<file path="config.mk">
export PLATFORM = asap7
export DESIGN_NAME = addsub_unit
export DESIGN_NICKNAME = d
export VERILOG_FILES = /design/src/rtl/addsub_pkg.sv /design/src/rtl/addsub_unit_chunk_add.sv /design/src/rtl/addsub_unit.sv
export SDC_FILE = /design/constraint.sdc
export NUM_CORES = 1
export LEC_CHECK = 0
export BUFFER_PORTS_ARGS = -buffer_cell BUFx2_ASAP7_75t_R
export CAP_MARGIN = 20
export CELL_PAD_IN_SITES_DETAIL_PLACEMENT = 1
export CELL_PAD_IN_SITES_GLOBAL_PLACEMENT = 2
export CORE_MARGIN = 1.2
export CORE_UTILIZATION = 38
export CORNER = BC
export DETAILED_ROUTE_END_ITERATION = 16
export GPL_TIMING_DRIVEN = 0
export PLACE_DENSITY_LB_ADDON = 0.1
export SETUP_SLACK_MARGIN = 40.0
export SLEW_MARGIN = 15
export SYNTH_ARGS = -nofsm -noshare
export SYNTH_HDL_FRONTEND = slang
export SYNTH_SLANG_ARGS = --single-unit
</file>
<file path="constraint.sdc">
# times in ps, capacitances in fF
create_clock -name clk -period 484 [get_ports clk]
set_input_delay 48.4 -clock clk [delete_from_list [all_inputs] [get_ports clk]]
set_output_delay 48.4 -clock clk [all_outputs]
set_load 10 [all_outputs]
</file>
<file path="src/rtl/addsub_pkg.sv">
// Shared types for the chunk-serial add/subtract unit.
package addsub_pkg;

  typedef enum logic {
    OP_ADD = 1'b0,
    OP_SUB = 1'b1
  } op_e;

  typedef enum logic [1:0] {
    IDLE,
    BUSY,
    DONE
  } state_e;

endpackage

</file>
<file path="src/rtl/addsub_unit_chunk_add.sv">
// Combinational CHUNK-bit adder slice; also exposes the carry into its top bit
// so the parent can derive signed overflow on the final slice.
module chunk_add #(
  parameter int CHUNK = 8
) (
  input  logic [CHUNK-1:0] a,
  input  logic [CHUNK-1:0] b,
  input  logic             cin,
  output logic [CHUNK-1:0] sum,
  output logic             cout,
  output logic             c_msb
);

  logic [CHUNK:0] s;

  assign s     = {1'b0, a} + {1'b0, b} + {{CHUNK{1'b0}}, cin};
  assign sum   = s[CHUNK-1:0];
  assign cout  = s[CHUNK];
  // Carry into the top bit falls out of the top-bit sum equation.
  assign c_msb = a[CHUNK-1] ^ b[CHUNK-1] ^ sum[CHUNK-1];

endmodule

</file>
<file path="src/rtl/addsub_unit.sv">
// Chunk-serial add/subtract with valid/ready handshakes and carry/overflow/zero flags.
// Optional macro SATURATE_EN clamps the result on signed overflow.
module addsub_unit
  import addsub_pkg::*;
#(
  parameter int WIDTH = 32,
  parameter int CHUNK = 8
) (
  input  logic             clk,
  input  logic             reset,
  input  logic             in_valid,
  output logic             in_ready,
  input  logic             op,
  input  logic [WIDTH-1:0] a,
  input  logic [WIDTH-1:0] b,
  output logic             out_valid,
  input  logic             out_ready,
  output logic [WIDTH-1:0] result,
  output logic             carry,
  output logic             overflow,
  output logic             zero
);

  localparam int NCHUNK = WIDTH / CHUNK;
  localparam int CW     = (NCHUNK > 1) ? $clog2(NCHUNK) : 1;

  state_e           state, state_n;
  op_e              op_q;
  logic [WIDTH-1:0] a_q, b_q, res_q;
  logic             c_q;
  logic [CW-1:0]    cnt;
  logic             carry_q, ovf_q, zero_q;

  logic [CHUNK-1:0] ca, cb, csum;
  logic             cout, cmsb, last, ovf_n;
  logic [WIDTH-1:0] res_n, res_fin;

  assign ca    = a_q[cnt*CHUNK +: CHUNK];
  assign cb    = b_q[cnt*CHUNK +: CHUNK];
  assign last  = (cnt == CW'(NCHUNK - 1));
  assign ovf_n = cout ^ cmsb;

  chunk_add #(.CHUNK(CHUNK)) u_chunk (
    .a    (ca),
    .b    (cb),
    .cin  (c_q),
    .sum  (csum),
    .cout (cout),
    .c_msb(cmsb)
  );

  always_comb begin
    res_n                    = res_q;
    res_n[cnt*CHUNK +: CHUNK] = csum;
  end

`ifdef SATURATE_EN
  // On overflow the true sign is the sign of the latched a.
  always_comb begin
    res_fin = res_n;
    if (ovf_n)
      res_fin = a_q[WIDTH-1] ? {1'b1, {(WIDTH-1){1'b0}}} : {1'b0, {(WIDTH-1){1'b1}}};
  end
`else
  assign res_fin = res_n;
`endif

  always_comb begin
    state_n = state;
    case (state)
      IDLE:    if (in_valid)  state_n = BUSY;
      BUSY:    if (last)      state_n = DONE;
      DONE:    if (out_ready) state_n = IDLE;
      default: state_n = IDLE;
    endcase
  end

  always_ff @(posedge clk) begin
    if (reset) begin
      state   <= IDLE;
      op_q    <= OP_ADD;
      a_q     <= '0;
      b_q     <= '0;
      c_q     <= 1'b0;
      cnt     <= '0;
      res_q   <= '0;
      carry_q <= 1'b0;
      ovf_q   <= 1'b0;
      zero_q  <= 1'b0;
    end else begin
      state <= state_n;
      case (state)
        IDLE: if (in_valid) begin
          a_q  <= a;
          b_q  <= b ^ {WIDTH{op}};
          c_q  <= op;
          op_q <= op_e'(op);
          cnt  <= '0;
        end
        BUSY: begin
          c_q <= cout;
          cnt <= last ? '0 : cnt + 1'b1;
          if (last) begin
            res_q   <= res_fin;
            carry_q <= cout ^ (op_q == OP_SUB);
            ovf_q   <= ovf_n;
            zero_q  <= (res_fin == '0);
          end else begin
            res_q <= res_n;
          end
        end
        default: ;
      endcase
    end
  end

  assign in_ready  = (state == IDLE);
  assign out_valid = (state == DONE);
  assign result    = res_q;
  assign carry     = carry_q;
  assign overflow  = ovf_q;
  assign zero      = zero_q;

endmodule

</file>
# Yosys cells after proc, flatten, opt, wreduce, memory -nomap -nowiden
# Cells that the tools add are included.
# totals
reg_bits	105
inputBits	69
out_inout_bits	37
word_cells	46
# op_classes
addsub	4
eq_ne	6
shift	4
muxes	10
n_bitwise	5
n_reduce_logical	7
# ops
operator	n
32-bit by 6-bit indexed part select with 8-bit output	2
5-bit negator with 34-bit output	1
8-bit by 34-bit variable shift with 32-bit output, first input constant	1
8-bit by 34-bit indexed part select with 32-bit output	1
32-bit bitwise mux	1
32-bit logical NOT	1
32-bit bitwise XOR	1
2-bit 2-to-1 mux	5
8-bit by 8-bit adder with 9-bit output	1
9-bit by 1-bit adder with 9-bit output	1
2-bit one-hot mux with 3 select lines	1
2-bit AND reduction	3
2-bit == test, second input constant	2
2-bit != test, second input constant	2
2-bit one-hot mux with 2 select lines	1
1-bit bitwise XOR	4
3-bit AND reduction	1
2-bit by 1-bit adder with 2-bit output, second input constant	1
2-bit by 1-bit == test with 1-bit output, second input constant	1
2-bit logical NOT	1
2-bit by 1-bit != test with 1-bit output, second input constant	1
1-bit one-hot mux with 2 select lines	1
2-bit nonzero test	1
1-bit 2-to-1 mux	1

# Longest topological paths before layout
# Gate-level depths: netlist of run 1.
# logic_depth
depth_word	6
ltp_mapped	19
ltp_nobuf	14

# Cells and area by module
# Synthesis of run 1 repeated with hierarchy kept, for this count alone.
# hier_totals
hier_cells	677
hier_area_um2	85.264
# by_module_without_submodules
module	n_inst	cells_per_inst	area_per_inst_um2	seq_area_each_um2
addsub_unit	1	630	79.636	30.618
chunk_add	1	47	5.628	0.000

# Worst setup path after synthesis of run 1
# OpenSTA, ideal clock, no wires.
# synth_timing
path_type	flip-flop to flip-flop
from	register cnt[0]
to	register zero_q, in the netlist zero
setup_ps	15.4
arrival_time_ps	429.3
required_ps	468.6
path_slack_ps	39.4
stages_incl_launch_ff	20
path_buffers	5
period_less_slack_ps	444.6
cell_sequence	DFFHQNx1 -> BUFx6f -> BUFx12f -> BUFx12f -> BUFx2 -> BUFx2 -> NAND2x1 -> OA211x2 -> AO21x1 -> FAx1 -> INVx1 -> FAx1 -> AOI21x1 -> OR4x1 -> NAND2x1 -> XNOR2x2 -> AO21x1 -> AND5x1 -> AND4x1 -> AO32x2
# synth_between
elab_chain_cells	6
# synth_rtl
element	line_no	text
start, declared	addsub_unit.sv:31	logic [CW-1:0] cnt;
start signal, assigned	addsub_unit.sv:102	cnt <= last ? '0 : cnt + 1'b1;
32-bit by 6-bit indexed part select with 8-bit output (on tied branches)	addsub_unit.sv:38, addsub_unit.sv:39	
8-bit by 8-bit adder with 9-bit output	addsub_unit_chunk_add.sv:16	assign s = {1'b0, a} + {1'b0, b} + {{CHUNK{1'b0}}, cin};
9-bit by 1-bit adder with 9-bit output	addsub_unit_chunk_add.sv:16	
8-bit by 34-bit indexed part select with 32-bit output	addsub_unit.sv:54	res_n[cnt*CHUNK +: CHUNK] = csum;
32-bit bitwise mux	addsub_unit.sv:54	
32-bit logical NOT	addsub_unit.sv:107	zero_q <= (res_fin == '0);
end signal, assigned	addsub_unit.sv:107	
end, declared	addsub_unit.sv:32	logic carry_q, ovf_q, zero_q;
# Several ways; a longest one is shown, not always the timed one.
# A chain may end at the register's enable or synchronous reset.

# Worst setup path in the final report of run 1
# layout_timing
from	register cnt[1]
to	register zero_q, in the netlist zero
# Same word-level chain as after synthesis.

==> summary.md, run 1 <==
| Metric | Value |
|---|---|
| Grt total ovfl | `0` |
| Final #Nets | `879` |
| Post-DR vias/cell | `~7.3` |
| Layout Skew | `between 5 and 6 ps` |
| CP Buf/Inv Count | `5` |
| Maximum fanout along the worst path | `10` |
| CP delay by family, top | `simple AND/OR/NAND/NOR gates` |
| Most frequent cells in the layout | `143 x BUFx2, 110 x OA211x2, 105 x DFFHQNx1` |
| Synth Register Bits | `about 110` |
| Net Count, Synth | `between 700 and 800` |
| Least-Margin Pin Slew | `between 70 and 80 ps` |
| Non-Filler Instances | `~930` |
| Tcrit/Tclk final | `0.898` |
| Number of diodes | `0` |
| Drt pass-1 iters | `4` |
| CTS Sinks | `approximately 110` |
| Startpoint Class | `register` |
| Tmin final | `between 400 and 500 ps` |
| CTS root buf | `BUFx4` |
| Dpl cell area | `between 100 and 150 um^2` |
| Core area | `approximately 240 um^2` |
| Dpl cells | `899` |
| Peak VDD IR | `2330 uV` |
| Die ar. | `~320 um^2` |
| H-tree lvl count | `3` |
| HP Class | `in -> reg` |
| Area growth, synth to finish | `15.3%` |
| IO Pins | `roughly 110` |
| Max cap viols | `0` |
| Largest net degree at the start of global routing | `19` |
| Via count | `approximately 6800` |
| DR WL/cell | `about 2.6 um` |
| Port-buffer cells | `103` |
| Final wirelength | `2440 um` |
| Unrepaired setup endpoints after global routing | `false` |
| FMAX | `approximately 2300 MHz` |
| GP Congestion | `between 0.5 and 0.6` |
| WP data required | `approximately 530 ps` |
| Dpl ws | `-5.49 ps` |
| Distinct cells, synth | `43` |
| Slowest stage delay, CP | `64 ps` |
| Mapped Avg Cell Area | `between 0.1 and 0.15 um^2` |
| CTS Buffer Depth | `2` |
| Worst path cell trace | `BUFx3 -> BUFx3 -> BUFx3 -> BUFx2 -> AO21x2 -> FAx1 -> INVx1 -> FAx1 -> AND4x1 -> AND5x1 -> AND4x1 -> AND5x1 -> AND4x1 -> AO32x2` |
| Starting Density | `0.386` |
| Die W | `around 18 um` |
| Leakage power | `0.0696 uW` |
| Slew Limit Fails | `0` |
| CP endpoint kind | `register` |
| Clk Latency, worst-skew pair | `around 53 ps` |
| Seq/Total Area, Yosys | `0.332` |
| Dominant synthesized flop cell | `DFFHQNx1` |
| Final worst slack | `a little under 50 ps` |
| Layout cell share with drive strength beyond 1 | `0.522` |
| Most common cell after layout, fill and taps aside | `BUFx2` |
| Clk pin slew, worst setup/hold paths | `about 26 ps` |
| Pwr/cell area | `8760 mW/mm^2` |
| Die Ht | `roughly 18 um` |
| CTS Hold Bufs | `0` |
| Relative slew slack | `0.751` |
| Cell Rows | `57` |
| Vias in the first global route | `~6600` |
| Kind of critical path | `reg -> reg` |
| Final Setup Violations | `0` |
| Ys async rst share | `0` |
| CTS tree | `built` |
| Routed Antenna Nets | `0` |
| CTS buffer count | `9` |
| DRC | `0` |
| Critical path's slowest cell | `FAx1` |
| Mapped Cells | `682` |
| First-pass GRT wire length | `3640 um` |
| Finished Cell Area | `106 um^2` |
| Hpwl dp | `1940 um` |
| Mapped Area | `92.1 um^2` |
| Final hold vios | `0` |
| Arrival time of the worst setup path | `480 ps` |
| Synth warn | `1` |
| Gr usage total | `0.0904` |
| Outcome | `finished, final reports clean` |
| DRT iter0 DRCs | `~140` |
==> where the power goes <==
| group | switching [uW] | internal (uW) |
|---|---|---|
| registers | 20.5 | 357 |
| clock network | 125 | 69.2 |
| logic | 188 | 170 |
==> layout make-up <==
| cell class | instances | area [um^2] |
|---|---|---|
| Tap cell | 114 | 3.32 |
| Inverter | 60 | 2.70 |
| Multi-Input combinational cell | 462 | 54.2 |
| Clock buffer | 10 | 1.15 |
| Sequential cell | 105 | 30.6 |
| Timing Repair Buffer | 115 | 8.57 |
| Fill cell | 1518 | 132 |
| Clock inverter | 5 | 0.583 |
| Buffer | 55 | 5.13 |
==> registers in the layout, indices dropped and copies added, names as in the netlist, 2 cells and up <==
name	flops
b_q	32
cnt	2
result	32
state	2
a_q	32
==> through the flow <==
stage | total power (uW) | utilization | hold WS [ps] | TNS, ps
4_1_cts | 930 | 0.441 | 6.50 | 0
5_1_grt | 959 | 0.446 | 6.53 | 0
6_report | 931 | 0.446 | 9.49 | 0
3_5_place_dp | 742 | 0.432 | 43.1 | -5.49
2_1_floorplan | 679 | - | 41.0 | 0
3_3_place_gp | 739 | 0.432 | 43.0 | -2.84
==> cell usage after synthesis, types with 4 or more instances <==
| cell type | count | area [um^2] |
|---|---|---|
| AND2x2 | 41 | 3.59 |
| AO21x1 | 45 | 3.94 |
| AND3x1 | 6 | 0.525 |
| AOI22x1 | 6 | 0.875 |
| OR2x2 | 4 | 0.350 |
| NOR2x1 | 7 | 0.612 |
| AO22x1 | 5 | 0.656 |
| BUFx2 | 43 | 3.13 |
| AO31x2 | 4 | 0.933 |
| OR3x1 | 4 | 0.350 |
| BUFx3 | 6 | 0.525 |
| NAND2x1 | 97 | 8.49 |
| XOR2x2 | 35 | 5.61 |
| DFFHQNx1 | 105 | 30.6 |
| AO221x1 | 5 | 0.729 |
| AND5x1 | 5 | 0.583 |
| AOI21x1 | 8 | 0.933 |
| AO211x2 | 19 | 4.43 |
| AOI211x1 | 12 | 2.10 |
| AO32x1 | 6 | 0.700 |
| AND4x1 | 6 | 0.612 |
| OA211x2 | 110 | 12.8 |
| INVx1 | 58 | 2.54 |
| XNOR2x2 | 7 | 1.12 |
| OR4x1 | 4 | 0.408 |
| OAI21x1 | 6 | 0.700 |
==> layer usage <==
metal	routed length, um	GRT usage	vias up	part of all wire
M7	0	0	-	0
M6	0	0	0	0
M5	77	0.0210	0	0.032
M4	100	0.0186	67	0.041
M3	1280	0.201	265	0.52
M2	984	0.194	3777	0.40
M1	-	-	2657	-
==> worst register-to-register path, stage by stage (launching register included) <==
cell	delay [ps]
DFFHQNx1	39
BUFx3	20
BUFx3	23
BUFx3	26
BUFx2	31
AO21x2	28
FAx1	22
INVx1	15
FAx1	64
AND4x1	33
AND5x1	33
AND4x1	23
AND5x1	30
AND4x1	22
AO32x2	20
==> final timing paths <==
path | start | endpoint | slack (ps) | cells past startpoint
worst min-delay path | reset | state[1] | 9 | 2
worst max register to register | cnt[1] | zero | 49 | 14
worst min register to register | result[4] | result[4] | 45 | 1
worst max-delay path | cnt[1] | zero | 49 | 14
==> cells by family after synthesis <==
logic type | synth area share
AO/OA/AOI/OAI | 0.325
XOR/XNOR | 0.0731
adder cells (fa/ha/maj) | 0.00870
buffers and inverters | 0.0799
flip-flops | 0.332
AND/OR/NAND/NOR | 0.181
==> repair_timing <==
item | CTS | global route
setup buffers | 3 | 8
hold endpoints to repair | 0 | 0
resized for setup | 7 | 6
pin swaps | 2 | 3
endpoints found under the setup margin | 5 | 1
gates cloned | 0 | 1
Power figures use the tool's default switching activity.
==> inputs of run 2 (changes only) <==
- ABC_CLOCK_PERIOD_IN_PS: unset -> 484
- CORE_MARGIN: 1.2 -> unset
==> run 2 against run 1 <==
Net effect: via count decreased by 0.12%; global-route usage up 0.52 points; combinational power is essentially flat; routed wire length shrank 0.90%; maximum frequency grew 1.4%; count of clock-buffer cells in the layout rose by 2; critical path depth grew 3; cell count decreased by 0.32%; sequential power about the same; flip-flop and latch count did not move; hold slack improved by 0.26 ps.
==> summary.md, run 2 (synthesis gave the netlist of run 1 again) <==
| Metric | Value |
|---|---|
| DRC | `0` |
| WP data required | `approximately 530 ps` |
| CTS Sinks | `105` |
| Port-buffer cells | `just over 100` |
| Most common cell after layout, fill and taps aside | `BUFx2` |
| HP Class | `in -> reg` |
| Pwr/cell area | `8980 mW/mm^2` |
| Post-DR vias/cell | `between 7 and 8` |
| Startpoint Class | `register` |
| GP Congestion | `approximately 0.57` |
| M3 WL | `roughly 1200 um` |
| DRT iter0 DRCs | `144` |
| Multi-input gate area | `about 54 um^2` |
| Dpl ws | `-4.08 ps` |
| First-pass GRT wire length | `approximately 3600 um` |
| Least-Margin Pin Slew | `73.4 ps` |
| Arrival time of the worst setup path | `roughly 470 ps` |
| Vias in the first global route | `slightly below 7000` |
| Grt total ovfl | `0` |
| H-tree lvl count | `3` |
| Peak VDD IR | `roughly 2500 uV` |
| Final worst slack | `between 50 and 60 ps` |
| Routed Antenna Nets | `0` |
| Register area | `30.6 um^2` |
| Area growth, synth to finish | `15.4%` |
| Hpwl dp | `about 1900 um` |
| Max cap viols | `0` |
| M4 WL | `~120 um` |
| CTS buffer count | `9` |
| Most frequent cells in the layout | `145 x BUFx2, 110 x OA211x2, 105 x DFFHQNx1` |
| Drt pass-1 iters | `3` |
| Fin util | `0.446` |
| Core area | `approximately 240 um^2` |
| Final #Nets | `just under 900` |
| CTS Hold Bufs | `0` |
| Leakage power | `0.0696 uW` |
| Gr usage total | `0.0955` |
| Final hold vios | `0` |
| Die Ht | `~18 um` |
| CTS tree | `built` |
| Final Setup Violations | `0` |
| Clk pin slew, worst setup/hold paths | `24 ps` |
| CTS Buffer Depth | `2` |
| Layout cell share with drive strength beyond 1 | `0.520` |
| Unrepaired setup endpoints after global routing | `false` |
| Layout Skew | `slightly above 5 ps` |
| Detailed-routing wirelength on M2 | `slightly below 1000 um` |
| Largest net degree at the start of global routing | `17` |
| Via count | `slightly below 7000` |
| Die ar. | `between 300 and 400 um^2` |
| CTS root buf | `BUFx4` |
| Die W | `about 18 um` |
| Tcrit/Tclk final | `0.885` |
| Final wirelength | `2420 um` |
| Fillers | `approximately 1500` |
| CP endpoint kind | `register` |
| IO Pins | `about 110` |
| Kind of critical path | `reg -> reg` |
| FMAX | `2330 MHz` |
| Relative slew slack | `0.771` |
| Clk Latency, worst-skew pair | `52 ps` |
| Cell Rows | `57` |
| DR WL/cell | `2.62 um` |
| Slew Limit Fails | `0` |
| Maximum fanout along the worst path | `7` |
| Starting Density | `0.386` |
| Number of diodes | `0` |
| Tmin final | `between 400 and 500 ps` |
| Outcome | `finished, final reports clean` |
==> run 2: cell types whose count changed in the layout (fill, tap and decap cells not counted), moves of 2 or more <==
cell	delta
INVx3	+3
BUFx2	+2
BUFx24	+2
BUFx3	-3
INVx6	-2
INVx5	-2
==> run 2: cell type report <==
cell class | count | share of cell area
Clock inverter | 3 | 0.00206
Tap cell | 114 | 0.0313
Timing Repair Buffer | 112 | 0.0779
Buffer | 55 | 0.0483
Sequential cell | 105 | 0.288
Inverter | 60 | 0.0254
Multi-Input combinational cell | 462 | 0.510
Clock buffer | 12 | 0.0176
==> run 2: final timing paths <==
| check | cells after the start | slack (ps) | to | start |
|---|---|---|---|---|
| hold reg to reg | 1 | 45 | result[20] | result[20] |
| setup / recovery | 17 | 55 | zero | cnt[0] |
| setup reg to reg | 17 | 55 | zero | cnt[0] |
| hold / removal | 2 | 10 | state[1] | reset |
==> run 2: critical path, stage by stage (launching register included) <==
cell and delay (ps):
DFFHQNx1 43, BUFx6f 17, BUFx12f 14, BUFx12f 12
BUFx12f 12, BUFx12f 13, NAND2x1 6, OA211x2 25
AO21x2 21, FAx1 20, INVx1 14, FAx1 60
AND4x1 32, AND5x1 30, AND4x1 23, AND5x1 30
AND4x1 22, AO32x2 20
==> run 2: power breakdown <==
group | switching, uW | internal, uW | total [uW]
Clock | 115 | 106 | 220
Combinational | 188 | 169 | 357
Sequential | 20.7 | 357 | 378
==> run 2: repair_timing <==
action	CTS	global route
setup buffers	1	7
endpoints found under the setup margin	5	1
pin swaps	2	5
resized for setup	6	7
cloned	1	0
==> run 2: routing by layer <==
metal / track usage / part of all wire / vias to the layer above
M1: - / - / 2651
M2: 0.205 / 0.40 / 3777
M3: 0.209 / 0.51 / 251
M4: 0.0242 / 0.051 / 79
M5: 0.0232 / 0.033 / 0
M6: 0 / 0 / 0
M7: 0 / 0 / -
==> run 2: through the flow <==
step / hold slack, ps / instances / power (uW) / setup TNS, ps / area [um^2]
2_1_floorplan: 41.0 / 682 / 679 / 0 / 92.1
3_3_place_gp: 42.1 / 899 / 739 / -4.76 / 103
3_5_place_dp: 44.0 / 899 / 742 / -4.08 / 103
4_1_cts: 7.30 / 916 / 954 / 0 / 105
5_1_grt: 6.39 / 923 / 984 / 0 / 106
6_report: 9.75 / 923 / 955 / 0 / 106
==> inputs of run 3 (changes only) <==
- GPL_ROUTABILITY_DRIVEN: unset -> 0
- PLACE_DENSITY: unset -> 0.87
- PLACE_DENSITY_LB_ADDON: 0.1 -> unset
==> run 3 against run 2 <==
Net effect: power fell by 1.2%; die area did not move; first-iteration DRC count fell by 17%; setup slack got worse by 8.7 ps; sequential power barely moved.
==> summary.md, run 3 (synthesis gave the netlist of run 1 again) <==
| Metric | Value |
|---|---|
| Dpl cell area | `103 um^2` |
| Cell Rows | `57` |
| Most frequent cells in the layout | `145 x BUFx2, 110 x OA211x2, 105 x DFFHQNx1` |
| HP Class | `in -> reg` |
| Die ar. | `around 300 um^2` |
| Core area | `roughly 240 um^2` |
| Finished Cell Area | `about 110 um^2` |
| TNS Setup | `0 ps` |
| FMAX | `between 2000 and 2500 MHz` |
| Die W | `about 18 um` |
| Tmin final | `roughly 440 ps` |
| DR WL/cell | `2.55 um` |
| Slowest stage delay, CP | `a little under 40 ps` |
| CTS tree | `built` |
| Clk Latency, worst-skew pair | `between 50 and 60 ps` |
| Pwr/cell area | `between 8000 and 9000 mW/mm^2` |
| Least-Margin Pin Slew | `about 76 ps` |
| First-pass GRT wire length | `between 3000 and 4000 um` |
| Hold Path End | `state[1]` |
| Hold Slack | `slightly below 9 ps` |
| DRC | `0` |
| H-tree lvl count | `3` |
| Arrival time of the worst setup path | `about 480 ps` |
| CTS Buffer Depth | `2` |
| Maximum fanout along the worst path | `10` |
| Worst path cell trace | `BUFx3 -> INVx2 -> BUFx3 -> BUFx3 -> OA211x2 -> AO21x2 -> FAx1 -> INVx1 -> FAx1 -> BUFx3 -> AOI21x1 -> OR4x1 -> NAND2x1 -> XNOR2x2 -> AO21x1 -> AND5x1 -> AND4x1 -> AO32x2` |
| Via count | `6832` |
| Unrepaired setup endpoints after global routing | `false` |
| Port-buffer cells | `between 100 and 150` |
| CTS buffer count | `9` |
| Hpwl dp | `~1900 um` |
| Starting Density | `0.386` |
| Routed Antenna Nets | `0` |
| Tcrit/Tclk final | `0.903` |
| Final #Nets | `878` |
| DRT iter0 DRCs | `about 120` |
| Largest net degree at the start of global routing | `18` |
| R2r startpoint | `cnt[1]` |
| Terminus of the critical flop-to-flop path | `zero` |
| IO Pins | `106` |
| Fillers | `around 1500` |
| Gr usage total | `0.0929` |
| CP endpoint kind | `register` |
| Max cap viols | `0` |
| Outcome | `finished, final reports clean` |
| Leakage power | `0.0694 uW` |
| Hold depth | `2` |
| Post-DR vias/cell | `approximately 7.4` |
| HP Start | `reset` |
| Layout cell share with drive strength beyond 1 | `0.521` |
| Kind of critical path | `reg -> reg` |
| Clk pin slew, worst setup/hold paths | `roughly 24 ps` |
| Most common cell on crit path | `BUFx3` |
| CTS root buf | `BUFx4` |
| Grt total ovfl | `0` |
| Final wirelength | `roughly 2400 um` |
| Vias in the first global route | `about 6700` |
| Reg2Reg Setup Slack | `47 ps` |
| WP data required | `approximately 530 ps` |
| CTS Sinks | `~110` |
| Slew Limit Fails | `0` |
| Number of diodes | `0` |
| Layout Skew | `around 4.4 ps` |
| Most common cell after layout, fill and taps aside | `BUFx2` |
| Drt pass-1 iters | `4` |
| Startpoint Class | `register` |
| Die Ht | `roughly 18 um` |
| Critical path's slowest cell | `DFFHQNx1` |
| Relative slew slack | `0.764` |
| Final Setup Violations | `0` |
| Reg2Reg Depth | `18` |
| Area growth, synth to finish | `15.5%` |
| Peak VDD IR | `approximately 2200 uV` |
| Final hold vios | `0` |
-- run 3: per-layer routing --
layer	wire, um	GRT usage	up-vias
M5	85	0.0258	0
M1	-	-	2656
M2	931	0.202	3808
M7	0	0	-
M4	146	0.0223	68
M6	0	0	0
M3	1200	0.200	300
-- run 3: worst max path at each step --
stage	from	endpoint	slack, ps
after floorplan	cnt[0]	zero	42
after global placement	cnt[0]	zero	-0.7
after detailed placement	cnt[0]	zero	-3
after CTS	cnt[1]	zero	41
after global routing	cnt[0]	zero	35
final	cnt[1]	zero	47
-- run 3: per-stage QoR --
stage	power (uW)	worst slack, ps	util	std cells
after floorplan	679	42.0	-	682
after global placement	734	-0.734	0.432	899
after detailed placement	739	-2.59	0.432	899
after CTS	935	40.6	0.442	917
after global routing	969	35.3	0.446	926
final	944	46.8	0.446	926
-- run 3: cell type report --
| class | count | area [um^2] | share of cell area |
|---|---|---|---|
| multi-input cells | 462 | 54.2 | 0.509 |
| flip-flops and latches | 105 | 30.6 | 0.288 |
| repair buffers | 114 | 8.46 | 0.0794 |
| plain buffers | 55 | 5.07 | 0.0477 |
| well taps | 114 | 3.32 | 0.0312 |
| inverters | 60 | 2.68 | 0.0252 |
| clock buffers | 12 | 1.55 | 0.0145 |
| clock inverters | 4 | 0.583 | 0.00548 |
-- run 3: report_power, final --
part	switching (uW)	internal (uW)	leakage (uW)
clock	119	86.1	0.00156
sequential	20.4	357	0.0170
combinational	188	173	0.0509
-- run 3: repair_timing --
item                       in CTS  in global routing
pin swaps                       2                  6
gates resized for setup         5                  4
hold buffers                    0                  0
setup buffers                   1                  9
cloned                          1                  0
setup endpoints to repair       5                  1
-- run 3: worst max-delay path: cells and delay by family (launching register included) --
family	cells	cell delay, ps
buffers and inverters	6	118
AOI/OAI and AO/OA	5	98
and+or+nand+nor	4	100
adders and majority gates	2	41
DFF	1	39
xor gates and xnor gates	1	28
